==> config.mk <==
export PLATFORM = asap7
export DESIGN_NAME = alu_issue_ctrl
export DESIGN_NICKNAME = d
export VERILOG_FILES = /design/src/rtl/alu_issue_ctrl.sv
export SDC_FILE = /design/constraint.sdc
export NUM_CORES = 1
export LEC_CHECK = 0
export ABC_CLOCK_PERIOD_IN_PS = 320
export BUFFER_PORTS_ARGS = -buffer_cell BUFx2_ASAP7_75t_R
export CELL_PAD_IN_SITES_DETAIL_PLACEMENT = 1
export CELL_PAD_IN_SITES_GLOBAL_PLACEMENT = 1
export CORE_MARGIN = 3
export CORE_UTILIZATION = 49
export CORNER = TC
export CTS_CLUSTER_DIAMETER = 20
export CTS_CLUSTER_SIZE = 10
export DETAILED_ROUTE_END_ITERATION = 12
export PLACE_DENSITY_LB_ADDON = 0.1
export SETUP_SLACK_MARGIN = 50.0
export SLEW_MARGIN = 30
export SYNTH_ARGS = -nofsm -noshare
export SYNTH_HDL_FRONTEND = slang
export SYNTH_SLANG_ARGS = --single-unit
==> constraint.sdc <==
# times in ps, capacitances in fF
create_clock -name clk -period 320 [get_ports clk]
set_input_delay 48 -clock clk [delete_from_list [all_inputs] [get_ports clk]]
set_output_delay 48 -clock clk [all_outputs]
set_load 0.5 [all_outputs]
==> src/rtl/alu_issue_ctrl.sv <==
// Issue controller for an external combinational 16-bit ALU: accepts instructions over
// valid/ready, reads operands from an internal register file and writes the ALU result back.
module alu_issue_ctrl #(
   parameter int DATA_W = 16,
   parameter int REG_AW = 3
) (
   input  logic              clk,
   input  logic              rst_n,
   input  logic              instr_valid,
   input  logic [15:0]       instr,
   output logic              instr_ready,
   input  logic              ld_en,
   input  logic [REG_AW-1:0] ld_addr,
   input  logic [DATA_W-1:0] ld_data,
   input  logic [REG_AW-1:0] rd_addr,
   output logic [DATA_W-1:0] rd_data,
   output logic [DATA_W-1:0] ALU_A,
   output logic [DATA_W-1:0] ALU_B,
   output logic [2:0]        ALU_Sel,
   input  logic [DATA_W-1:0] ALU_Out,
   output logic              done,
   output logic [DATA_W-1:0] result
);

   localparam int NUM_REGS = 32'd1 << REG_AW;

   typedef enum logic [1:0] {
      IDLE = 2'b00,
      EXEC = 2'b01,
      WB   = 2'b10
   } state_t;

   state_t            state_r;
   logic [DATA_W-1:0] regs_r [NUM_REGS];
   logic [REG_AW-1:0] rd_r;
   logic              ready_r;
   logic              done_r;
   logic [DATA_W-1:0] alu_a_r;
   logic [DATA_W-1:0] alu_b_r;
   logic [2:0]        alu_sel_r;
   logic [DATA_W-1:0] result_r;

   logic [2:0]        op_s;
   logic [REG_AW-1:0] rd_s;
   logic [REG_AW-1:0] rs1_s;
   logic [REG_AW-1:0] rs2_s;
   logic              accept_s;
   logic              ld_ok_s;
   logic              unused_s;

   assign op_s     = instr[15:13];
   assign rd_s     = instr[12:10];
   assign rs1_s    = instr[9:7];
   assign rs2_s    = instr[6:4];
   assign unused_s = ^instr[3:0];

   // ready_r mirrors state==IDLE but stays low through the reset cycle
   assign accept_s = instr_valid && ready_r && (state_r == IDLE);
   assign ld_ok_s  = ld_en && (state_r == IDLE) && !accept_s;

   // Issue FSM with registered ALU operands, handshake and writeback outputs
   always_ff @(posedge clk or negedge rst_n) begin
      if (!rst_n) begin
         state_r   <= IDLE;
         ready_r   <= 1'b0;
         done_r    <= 1'b0;
         rd_r      <= '0;
         alu_a_r   <= '0;
         alu_b_r   <= '0;
         alu_sel_r <= 3'b000;
         result_r  <= '0;
      end else begin
         case (state_r)
            IDLE: begin
               done_r <= 1'b0;
               if (accept_s) begin
                  rd_r      <= rd_s;
                  alu_a_r   <= regs_r[rs1_s];
                  alu_b_r   <= regs_r[rs2_s];
                  alu_sel_r <= op_s;
                  ready_r   <= 1'b0;
                  state_r   <= EXEC;
               end else begin
                  ready_r   <= 1'b1;
               end
            end
            EXEC: begin
               ready_r <= 1'b0;
               done_r  <= 1'b1;
               state_r <= WB;
            end
            WB: begin
               result_r <= ALU_Out;
               done_r   <= 1'b0;
               ready_r  <= 1'b1;
               state_r  <= IDLE;
            end
            default: begin
               ready_r <= 1'b0;
               done_r  <= 1'b0;
               state_r <= IDLE;
            end
         endcase
      end
   end

   // Register file: writeback wins; host preload only in an idle, non-accepting cycle
   always_ff @(posedge clk or negedge rst_n) begin
      if (!rst_n) begin
         for (int i = 0; i < NUM_REGS; i++) begin
            regs_r[i] <= '0;
         end
      end else if (state_r == WB) begin
         regs_r[rd_r] <= ALU_Out;
      end else if (ld_ok_s) begin
         regs_r[ld_addr] <= ld_data;
      end
   end

   assign instr_ready = ready_r;
   assign done        = done_r;
   assign result      = result_r;
   assign ALU_A       = alu_a_r;
   assign ALU_B       = alu_b_r;
   assign ALU_Sel     = alu_sel_r;
   assign rd_data     = regs_r[rd_addr];

endmodule

Yosys cells after proc, flatten, opt, wreduce, memory -nomap -nowiden

Index checks and enable logic that the tools add are counted.

Bits in registers: 186
Input port bits: 58

Magnitude comparators: 7
Equality and inequality tests: 3
Multiplexer cells: 22
Bitwise gates (word level): 5
Reductions and logical operators: 10

Operators by type and width:

| cell                                                                         | count |
|---|---|
| 128-bit bitwise mux                                                          | 2 |
| 128-bit 2-to-1 mux                                                           | 2 |
| 16-bit binary-select mux with 3-bit select                                   | 3 |
| 16-bit 2-to-1 mux                                                            | 8 |
| 16-bit demux with 3-bit select                                               | 2 |
| 4-bit >= comparator, second input constant                                   | 5 |
| 3-bit inverter with 4-bit output                                             | 5 |
| 4-bit by 1-bit less-than comparator with 1-bit output, second input constant | 2 |
| 1-bit logical AND                                                            | 6 |
| 2-bit case mux with 2 select lines                                           | 1 |
| 2-bit by 1-bit equality test with 1-bit output, second input constant        | 1 |
| 2-bit equality test, second input constant                                   | 1 |
| 2-bit zero test                                                              | 1 |
| 1-bit 2-to-1 mux                                                             | 2 |
| 2-bit 2-to-1 mux                                                             | 1 |
| 2-bit != test, second input constant                                         | 1 |
| 1-bit case mux with 2 select lines                                           | 1 |
| 2-bit AND reduction                                                          | 1 |
| 2-bit nonzero test                                                           | 1 |
| 1-bit zero test                                                              | 1 |

Logic depth before layout (Yosys ltp)

Gate-level depths: netlist (run 1).

Depth after elaboration: 8
Mapped depth: 7
Depth with buffers taken out: 4

Worst setup path before layout (run 1)

No wires, ideal clock.

Kind: register to register
Start point: reg state_r[1]
End point: reg regs_r[10] (netlist name)
Arrival: 254.9 ps
Data required time: 292.7 ps
Path slack: 37.9 ps
Cell stages (with the launch flop): 7
Path buffers: 2
Clock period less this slack: 282.1 ps
Cell sequence: DFFASRHQNx1 BUFx6f OR4x2 NOR2x2 NOR2x2 BUFx12f AOI22x1

Longest elaborated chain between the ends: 5
Elaborated cells on any way between the ends: 8
Those cells by class: eq/ne (1); mux (1); reduce/logical (6)

RTL lines:

| what                                | line   | source |
|---|---|---|
| from (decl)                         | 33     | `state_t state_r;` |
| from (signal assigned)              | 64     | `state_r <= IDLE;` |
| from (signal assigned)              | 82     | `state_r <= EXEC;` |
| from (signal assigned)              | 90     | `state_r <= WB;` |
| 2-bit zero test                     | 58, 59 |  |
| 1-bit logical AND                   | 58     | `assign accept_s = instr_valid && ready_r && (state_r == IDLE);` |
| 1-bit zero test                     | 59     | `assign ld_ok_s = ld_en && (state_r == IDLE) && !accept_s;` |
| 1-bit logical AND                   | 59     |  |
| 2-bit nonzero test (no source line) | --     |  |
| to (signal, indexed assignment)     | 114    | `regs_r[rd_r] <= ALU_Out;` |
| to (signal, indexed assignment)     | 116    | `regs_r[ld_addr] <= ld_data;` |
| to (decl)                           | 34     | `logic [DATA_W-1:0] regs_r [NUM_REGS];` |

Parallel ways exist; a longest one is shown, timed or not.
A chain may end at the register's enable or synchronous reset.

Worst setup path in the final report (run 1)

Start point: reg regs_r[38] (netlist name)
End point: out rd_data[6]

Longest elaborated chain between the ends: 3

RTL lines:

| what                                                 | line | source |
|---|---|---|
| 16-bit binary-select mux with 3-bit select           | 126  | `assign rd_data = regs_r[rd_addr];` |
| 16-bit 2-to-1 mux (not written as such) (2 in a row) | 126  |  |
| to (decl)                                            | 16   | `output logic [DATA_W-1:0] rd_data,` |

No other way between the ends. The select of a mux whose other input is x is not followed.

==> results of run 1 <==
## power breakdown
part / total (mW) / internal (mW) / switching, mW
Sequential: 1.53 / 1.22 / 0.305
Combinational: 2.51 / 1.30 / 1.20
Clock: 0.554 / 0.274 / 0.280
Total: 4.59 / 2.80 / 1.79
## cells in the mapped netlist (6+ instances only)
| master | n |
|---|---|
| AND2x2 | 16 |
| AND3x1 | 98 |
| AO21x1 | 150 |
| AOI22x1 | 32 |
| BUFx2 | 144 |
| BUFx3 | 22 |
| DFFASRHQNx1 | 186 |
| INVx1 | 210 |
| NAND2x1 | 213 |
| NAND3x1 | 16 |
| NOR2x1 | 38 |
| OA211x2 | 114 |
| OA21x2 | 81 |
| OA22x2 | 96 |
| OA31x2 | 128 |
| OAI21x1 | 6 |
| OR3x1 | 38 |
## cells by family (layout without fill, tap and decap cells)
group                  count (synthesis)  after routing
AOI/OAI and AO/OA                    608            608
and+or+nand+nor                      435            435
buffers and inverters                384            575
DFF                                  186            186
other                                  1            186
## final timing paths
check / startpoint / end / slack [ps]
min reg2reg: regs_r[81] / regs_r[81] / 67
max reg2reg: state_r[0] / ALU_A[8] / 33
max in group asynchronous: rst_n / regs_r[56] / 214
max: regs_r[38] / rd_data[6] / -15
min in group clk: instr[13] / ALU_Sel[0] / 10
min: rst_n / result[2] / 8
## area by class of cell
class	instances	area, sq um	share of cell area
multi-input cells	1043	124	0.487
clock inverters	11	1.63	0.00640
well taps	152	4.43	0.0174
tie cells	186	8.14	0.0319
flip-flops and latches	186	70.5	0.276
inverters	212	9.39	0.0368
clock buffers	21	3.99	0.0157
repair buffers	331	32.8	0.129
## layer usage
metal / vias to the layer above / global-route usage / routed length (um)
M7: - / 0 / 0
M6: 0 / 0 / 6
M5: 4 / 0.0188 / 128
M4: 90 / 0.0367 / 949
M3: 1222 / 0.176 / 2890
M2: 9937 / 0.257 / 2560
M1: 6166 / - / -
## worst max-delay path, cell delays in order, from the launching register on
cell and delay (ps):
DFFASRHQNx1 73, NAND2x1 13, OA211x2 38, OR3x1 29, OA21x2 21, BUFx3 19
## registers in the layout, summed over array words and instances, names as in the netlist
register / flops
ALU_A: 16
ALU_B: 16
ALU_Sel: 3
done: 1
instr_ready: 1
rd_r: 3
regs_r: 128
result: 16
state_r: 2
## per-stage QoR
stage | worst slack (ps) | util | hold slack (ps) | cells
final | -14.6 | 0.595 | 7.92 | 2142
after global routing | -23.7 | 0.595 | 4.13 | 2142
after CTS | -18.4 | 0.577 | 3.29 | 2104
after detailed placement | -6.55 | 0.539 | 57.5 | 1973
after global placement | -1.71 | 0.539 | 56.9 | 1973
after floorplan | 39.3 | - | 26.8 | 1799
## what timing repair did
action,4_1_cts,5_1_grt
endpoints found under the setup margin,176,165
setup buffers,63,22
gates resized for setup,74,87
pin swaps,33,56
hold endpoints to repair,48,23
hold buffers,30,1
gates cloned,6,14
## placed cells by master, fill, tap and decap left out, drive strengths merged, types with 32 or more instances in the layout
cell type / n
OA22: 96
OR3: 38
DFFASRHQN: 186
NOR2: 41
INV: 220
AO21: 150
NAND2: 213
TIEHI: 186
OA211: 114
AOI22: 32
OA31: 128
BUF: 352
OA21: 81
AND3: 98
==> results_dict.tcl, run 1 <==
set metrics [dict create \
    design_area_sq_um 255 \
    drc 0 \
    cts_buffers 17 \
    via_count 17400 \
    grt_pass1_vias 14800 \
    cts.clk_slew.worst_paths_ps 21 \
    synth_area_sq_um 215 \
    async_reset_ff_frac 1.00 \
    start_util 0.502 \
    ff2ff_path_depth 7 \
    drtIter0Drc 552 \
    synth_fa_ha_area_frac 0 \
    leakage_nw 198 \
    ys_top_cells_by_area "DFFASRHQNx1, OA31x2, NAND2x1" \
    cts_tree "done" \
    place_area_sq_um 231 \
    cap_violations 0 \
    drv_slew 0 \
    n_fill_cell 3129 \
    grt_max_degree 94 \
    final.setup.tns_ps -170 \
    grt.total_usage 0.0997 \
    slew_headroom 0.568 \
    cp-start-kind "flip-flop" \
    hpwlAfterDp_um 4660 \
    clock_sinks 186 \
    synth.avg_cell_area_sq_um 0.133 \
    critPathKind "flip-flop to output port" \
    ys_warn_count 1 \
    synth-main-ff-cell "DFFASRHQNx1" \
    timing.final.crit_share 1.05 \
    synth_comb_area_leader "compound AO/OA/AOI/OAI gates" \
    fin_skew_ps 6.36 \
    crit_path_end_kind "output port" \
    final_hold_viol_count 0 \
    drtAntennaViolNets 0 \
    p_total_mw 4.59 \
    via_per_inst 8.13 \
    syn_to_final_growth_pct 18.5 \
    fin_crit_ps 335 \
    dieWidth_um 27.0 \
    seq_area_frac_synth 0.327 \
    outcome "finished with violations" \
    violations "setup timing" \
    power.density_mw_per_mm2 18000 \
    gp_congestion 0.599 \
    grt_remaining_overflow 0 \
    critPathRequiredTime_ps 272 \
    clk_root_buffer_cell "BUFx4" \
    synth.distinct_cells 30 \
    wl_per_cell_um 3.05 \
    drt_wl_total_um 6540 \
    numPortBuffers 122 \
    synth-seq-cells 186 \
    cts-htree-levels 4 \
    hp-class "input port to async pin" \
    fin_nets 2035 \
    max_freq_mhz 2990 \
    final-setup-viol-count 16 \
    synth-simple-area-share 0.185 \
    yosys.area.top_type "DFFASRHQNx1" \
    io-pin-count 127 \
    core_region_area_sq_um 429 \
    dr.pass1.iters 4 \
    crit_fanout 2 \
    clock_latency_ps 91 \
    num_rows 76 \
    rsz0062_at_grt "yes" \
    synthesis.instances 1614 \
    dieArea_sq_um 727 \
    vdd_drop_max_v 0.00563 \
    clock_path_buffers 2 \
    synth_compound_area_frac 0.382 \
    die_h_um 27.0 \
    fin_ws_ps -14.6 \
    yosysTopAreaCellShare 0.327 \
    drive_above_1_share 0.428 \
    tightest_slew_ps 138 \
    cp.arrival_ps 287 \
    synth-xor-area-share 0 \
    antenna-diode-count 0 \
    grt_first_pass_wirelength_um 9080 \
]
(Power assumes the default switching activity.)
==> run 2: changes to the inputs <==
--- a/config.mk
+++ b/config.mk
@@ -15,6 +15,7 @@
 export CTS_CLUSTER_DIAMETER = 20
 export CTS_CLUSTER_SIZE = 10
 export DETAILED_ROUTE_END_ITERATION = 12
+export HOLD_SLACK_MARGIN = 12.0
 export PLACE_DENSITY_LB_ADDON = 0.1
 export SETUP_SLACK_MARGIN = 50.0
 export SLEW_MARGIN = 30
==> constraint.sdc (replaced) <==
# times in ps, capacitances in fF
create_clock -name clk -period 320 [get_ports clk]
set_input_delay 48 -clock clk [delete_from_list [all_inputs] [get_ports clk]]
set_output_delay 48 -clock clk [all_outputs]
set_load 2 [all_outputs]
==> run 2 against run 1 <==
Compared with the run above:
- die area is the same
- critical path depth is the same
- cell count grew 1.4%
- combinational power is 4% higher
- non-clock buffer count increased by 32
- critical endpoint is now rd_data[5]
- flip-flop and latch count unchanged
- total power increased by 2.7%
- the run still ends with setup timing unresolved
- utilization grew 0.85 points
- design area grew 1.4%
- global-route usage grew 0.20 points
- sequential share of layout area shrank 0.39 points
==> results_dict.tcl, run 2 (synthesis gave the netlist of run 1 again) <==
set metrics [dict create \
    seq_area_sq_um 70.5 \
    r2r_setup_slack_ps 26 \
    dieArea_sq_um 727 \
    fin_ws_ps -17.2 \
    syn_to_final_growth_pct 20.2 \
    critPathKind "flip-flop to output port" \
    drv_slew 0 \
    largest_register_ffs 128 \
    wl_per_cell_um 3.09 \
    crit_path_max_incr_delay_ps 76 \
    dieWidth_um 27.0 \
    fin_skew_ps 7.26 \
    via_per_inst 8.08 \
    wl_m4_um 984 \
    final.setup.tns_ps -190 \
    p_total_mw 4.72 \
    drc 0 \
    slew_headroom 0.438 \
    via_count 17600 \
    violations "setup timing" \
    drt_wl_total_um 6720 \
    tightest_slew_ps 180 \
    cts-htree-levels 4 \
    final_common_cell "INVx1" \
    path_cells "NAND2x1 > OA211x2 > OR3x1 > OA21x2 > BUFx6f" \
    vdd_drop_max_v 0.00587 \
    clk_root_buffer_cell "BUFx4" \
    n_fill_cell 3147 \
    clock_path_buffers 2 \
    die_h_um 27.0 \
    ff2ff_path_depth 7 \
    final_hold_viol_count 0 \
    crit_path_top_delay_cell "DFFASRHQNx1" \
    grt_pass1_vias 15200 \
    cts_buffers 17 \
    cts.clk_slew.worst_paths_ps 20 \
    start_util 0.502 \
    power.density_mw_per_mm2 18200 \
    wl_m3_um 3020 \
    fin_crit_ps 337 \
    hpwlAfterDp_um 4770 \
    gp_congestion 0.610 \
    drtAntennaViolNets 0 \
    num_rows 76 \
    startpoint "regs_r[37]" \
    grt_first_pass_wirelength_um 9310 \
    multi_input_area_sq_um 124 \
    final_util 0.603 \
    rsz0062_at_grt "yes" \
    antenna-diode-count 0 \
    grt.total_usage 0.102 \
    crit_path_end_kind "output port" \
    max_freq_mhz 2970 \
    cap_violations 0 \
    clock_sinks 186 \
    cp-endpoint "rd_data[5]" \
    wl_m2_um 2610 \
    cp-start-kind "flip-flop" \
    hp-class "input port to flip-flop" \
    grt_remaining_overflow 0 \
    clock_latency_ps 91 \
    timing.rr.end "ALU_A[12]" \
    timing.final.crit_share 1.05 \
    cts_tree "done" \
    final_cell_mix "INVx1, NAND2x1, DFFASRHQNx1, TIEHIx1, BUFx2" \
    worst_hold_slack_ps 18.7 \
    outcome "finished with violations" \
    drtIter0Drc 539 \
    leakage_nw 204 \
    finalNonFillerCells 2173 \
    crit_fanout 2 \
    final-setup-viol-count 16 \
    grt_max_degree 66 \
    dr.pass1.iters 4 \
    critPathRequiredTime_ps 272 \
    cp.arrival_ps 289 \
    io-pin-count 127 \
    core_region_area_sq_um 429 \
    fin_nets 2067 \
    dp.cells 1985 \
    numPortBuffers 122 \
    drive_above_1_share 0.435 \
    crit-reg2reg-launch "instr_ready" \
    max_flop_register "regs_r" \
]
[run 2: where the power goes]
part	total [mW]	switching [mW]	internal (mW)
Combinational	2.62	1.29	1.33
Clock	0.567	0.281	0.286
Sequential	1.53	0.307	1.22
[run 2: worst min path at each step]
stage	start	end	slack, ps	cells after the start
after floorplan	rst_n	ALU_A[0]	27	0
after global placement	rst_n	ALU_B[3]	64	1
after detailed placement	rst_n	ALU_B[2]	63	1
after CTS	ld_data[5]	regs_r[85]	12	4
after global routing	ld_data[3]	regs_r[99]	13	3
final	ld_data[9]	regs_r[9]	19	4
[run 2: cell type report]
| class | instances | area share |
|---|---|---|
| Tap cell | 152 | 0.0171 |
| Timing Repair Buffer | 363 | 0.142 |
| Multi-Input combinational cell | 1043 | 0.480 |
| Inverter | 212 | 0.0362 |
| Clock inverter | 10 | 0.00541 |
| Tie cell | 186 | 0.0314 |
| Sequential cell | 186 | 0.272 |
| Clock buffer | 21 | 0.0161 |
[run 2: per-layer routing]
metal	track usage	vias up
M1	-	6229
M2	0.256	9971
M3	0.182	1255
M4	0.0436	96
M5	0.0159	2
M6	0	0
M7	0	-
[run 2: through the flow]
stage	cell area (sq um)	setup slack (ps)
after floorplan	224	39.3
after global placement	233	-1.35
after detailed placement	233	-4.11
after CTS	253	-16.5
after global routing	259	-26.1
final	259	-17.2
[run 2: critical path, delay by kind of cell, from the launching register on]
family                 cells  cell delay [ps]
flip-flops                 1               76
AO/OA/AOI/OAI              2               60
buffers and inverters      1               19
AND/OR/NAND/NOR            2               42
[run 2: timing repair]
action                     in CTS  in global routing
hold endpoints to repair      175                  6
cloned                          1                 12
setup buffers                  61                 24
hold buffers                   56                  3
gates resized for setup        98                 68
pin swaps                      47                 60
setup endpoints to repair     179                158
==> run 3: changes to the inputs <==
==> constraint.sdc (replaced) <==
# times in ps, capacitances in fF
create_clock -name clk -period 320 [get_ports clk]
set_input_delay 64 -clock clk [delete_from_list [all_inputs] [get_ports clk]]
set_output_delay 64 -clock clk [all_outputs]
set_load 2 [all_outputs]
==> run 3 against run 2 <==
Compared with the run above:
- sequential power about the same
- combinational power increased by 3%
- clock power increased by 6.2%
- cell count decreased by 0.28%
- non-clock buffer count decreased by 7
- critical path depth unchanged
- the run still ends with setup timing unresolved
- global-route usage about the same
- total power increased by 2.0%
- clock skew increased by 1.4 ps
- utilization unchanged
==> results_dict.tcl, run 3 (synthesis gave the netlist of run 1 again) <==
set metrics [dict create \
    drtAntennaViolNets 0 \
    hold_depth 3 \
    wl_m4_um 1050 \
    p_int_mw 2.93 \
    hp-class "input port to flip-flop" \
    drtIter0Drc 396 \
    max_freq_mhz 2860 \
    numPortBuffers 122 \
    wl_m2_um 2500 \
    rsz0062_at_grt "yes" \
    clock_path_buffers 2 \
    die_h_um 27.0 \
    power.density_mw_per_mm2 18600 \
    tightest_slew_ps 156 \
    fin_crit_ps 350 \
    final_common_cell "INVx1" \
    drt_wl_total_um 6560 \
    largest_register_ffs 128 \
    crit_path_max_incr_delay_ps 75 \
    multi_input_area_sq_um 125 \
    cp_top_family "flip-flops" \
    start_util 0.502 \
    drc 0 \
    cts-htree-levels 4 \
    p_total_mw 4.81 \
    timing.final.crit_share 1.09 \
    place_area_sq_um 234 \
    place_ws_ps -4.80 \
    grt_pass1_vias 15200 \
    wl_m3_um 2880 \
    clock_sinks 186 \
    grt_first_pass_wirelength_um 9350 \
    drive_above_1_share 0.438 \
    dieArea_sq_um 727 \
    cts_buffers 17 \
    power.switching_mw 1.88 \
    io-pin-count 127 \
    antenna-diode-count 0 \
    dieWidth_um 27.0 \
    final-setup-viol-count 16 \
    critPathKind "flip-flop to output port" \
    cp-start-kind "flip-flop" \
    vdd_drop_max_v 0.00568 \
    core_region_area_sq_um 429 \
    cts_tree "done" \
    max_flop_register "regs_r" \
    clock_latency_ps 92 \
    cp.buffers_inverters 1 \
    grt.total_usage 0.102 \
    outcome "finished with violations" \
    fin_ws_ps -29.7 \
    clk_root_buffer_cell "BUFx4" \
    drv_slew 0 \
    p_sw_frac 0.392 \
    via_per_inst 8.14 \
    gp_congestion 0.628 \
    path_cells "NAND2x1 > OA211x2 > OR3x1 > OA21x2 > BUFx6f" \
    hpwlAfterDp_um 4840 \
    leakage_nw 202 \
    wl_per_cell_um 3.03 \
    via_count 17600 \
    crit_fanout 2 \
    crit_path_top_delay_cell "DFFASRHQNx1" \
    num_rows 76 \
    grt_remaining_overflow 0 \
    power_frac_comb 0.561 \
    syn_to_final_growth_pct 20.2 \
    dr.pass1.iters 4 \
    ff2ff_path_depth 6 \
    cap_violations 0 \
    cts.clk_slew.worst_paths_ps 20 \
    design_area_sq_um 259 \
    fin_skew_ps 8.66 \
    seq_area_sq_um 70.5 \
    violations "setup timing" \
    clkPwrFrac 0.125 \
    critPathRequiredTime_ps 256 \
    sequentialPowerShare 0.313 \
    grt_max_degree 66 \
    crit_path_end_kind "output port" \
    cp.arrival_ps 286 \
    slew_headroom 0.513 \
    n_fill_cell 3059 \
    final_cell_mix "INVx1, DFFASRHQNx1, TIEHIx1" \
    fin_nets 2060 \
    final_hold_viol_count 0 \
    crit_cells 5 \
]
## run 3: changes by cell type in the layout (fill, tap and decap cells not counted), sizes merged
| cell | change |
|---|---|
| INV | -3 |
| BUF | -3 |
## run 3: what timing repair did
item,in CTS,in global routing
setup endpoints to repair,184,174
setup buffers,61,37
hold buffers,29,1
pin swaps,55,57
gates resized for setup,76,78
gates cloned,2,7
endpoints found under the hold margin,51,2
## run 3: worst register-to-register path: stages, from the launching register on
cell         delay [ps]
DFFASRHQNx1          61
BUFx6f               26
BUFx6f               24
OR5x1                68
OAI21x1              26
BUFx6f               28
OA22x2               28
## run 3: layer usage
metal	GRT usage	part of all wire
M2	0.255	0.38
M3	0.179	0.44
M4	0.0482	0.16
M5	0.0179	0.020
M6	0	0
M7	0	0
## run 3: worst paths after layout
kind | startpoint | endpoint | slack (ps)
setup / recovery | regs_r[43] | rd_data[11] | -30
hold / removal | ALU_Out[12] | regs_r[92] | 21
setup reg to reg | state_r[1] | regs_r[75] | 40
hold reg to reg | regs_r[81] | regs_r[81] | 65
max in group asynchronous | rst_n | regs_r[97] | 221
min in group asynchronous | rst_n | regs_r[19] | 32
## run 3: final cells by class
class,instances,area share
timing repair buffer,356,0.138
multi-input combinational,1043,0.481
clock buffer,25,0.0186
sequential,186,0.272
tie,186,0.0314
tap,152,0.0171
inverter,212,0.0365
clock inverter,7,0.00468
## run 3: power groups by stage
stage          Combinational [mW]  Clock (mW)  Sequential [mW]
2_1_floorplan                1.70           0             1.53
3_3_place_gp                 2.21           0             1.56
3_5_place_dp                 2.24           0             1.57
4_1_cts                      2.51       0.605             1.51
5_1_grt                      2.81       0.628             1.52
6_report                     2.70       0.602             1.51
## run 3: stage by stage
step            util  setup TNS, ps  cells  hold WS [ps]
2_1_floorplan      -              0   1799          42.8
3_3_place_gp   0.546          -18.4   1998          64.8
3_5_place_dp   0.546          -71.5   1998          65.6
4_1_cts        0.587           -442   2122          12.4
5_1_grt        0.603           -558   2167          14.2
6_report       0.603           -406   2167          21.2
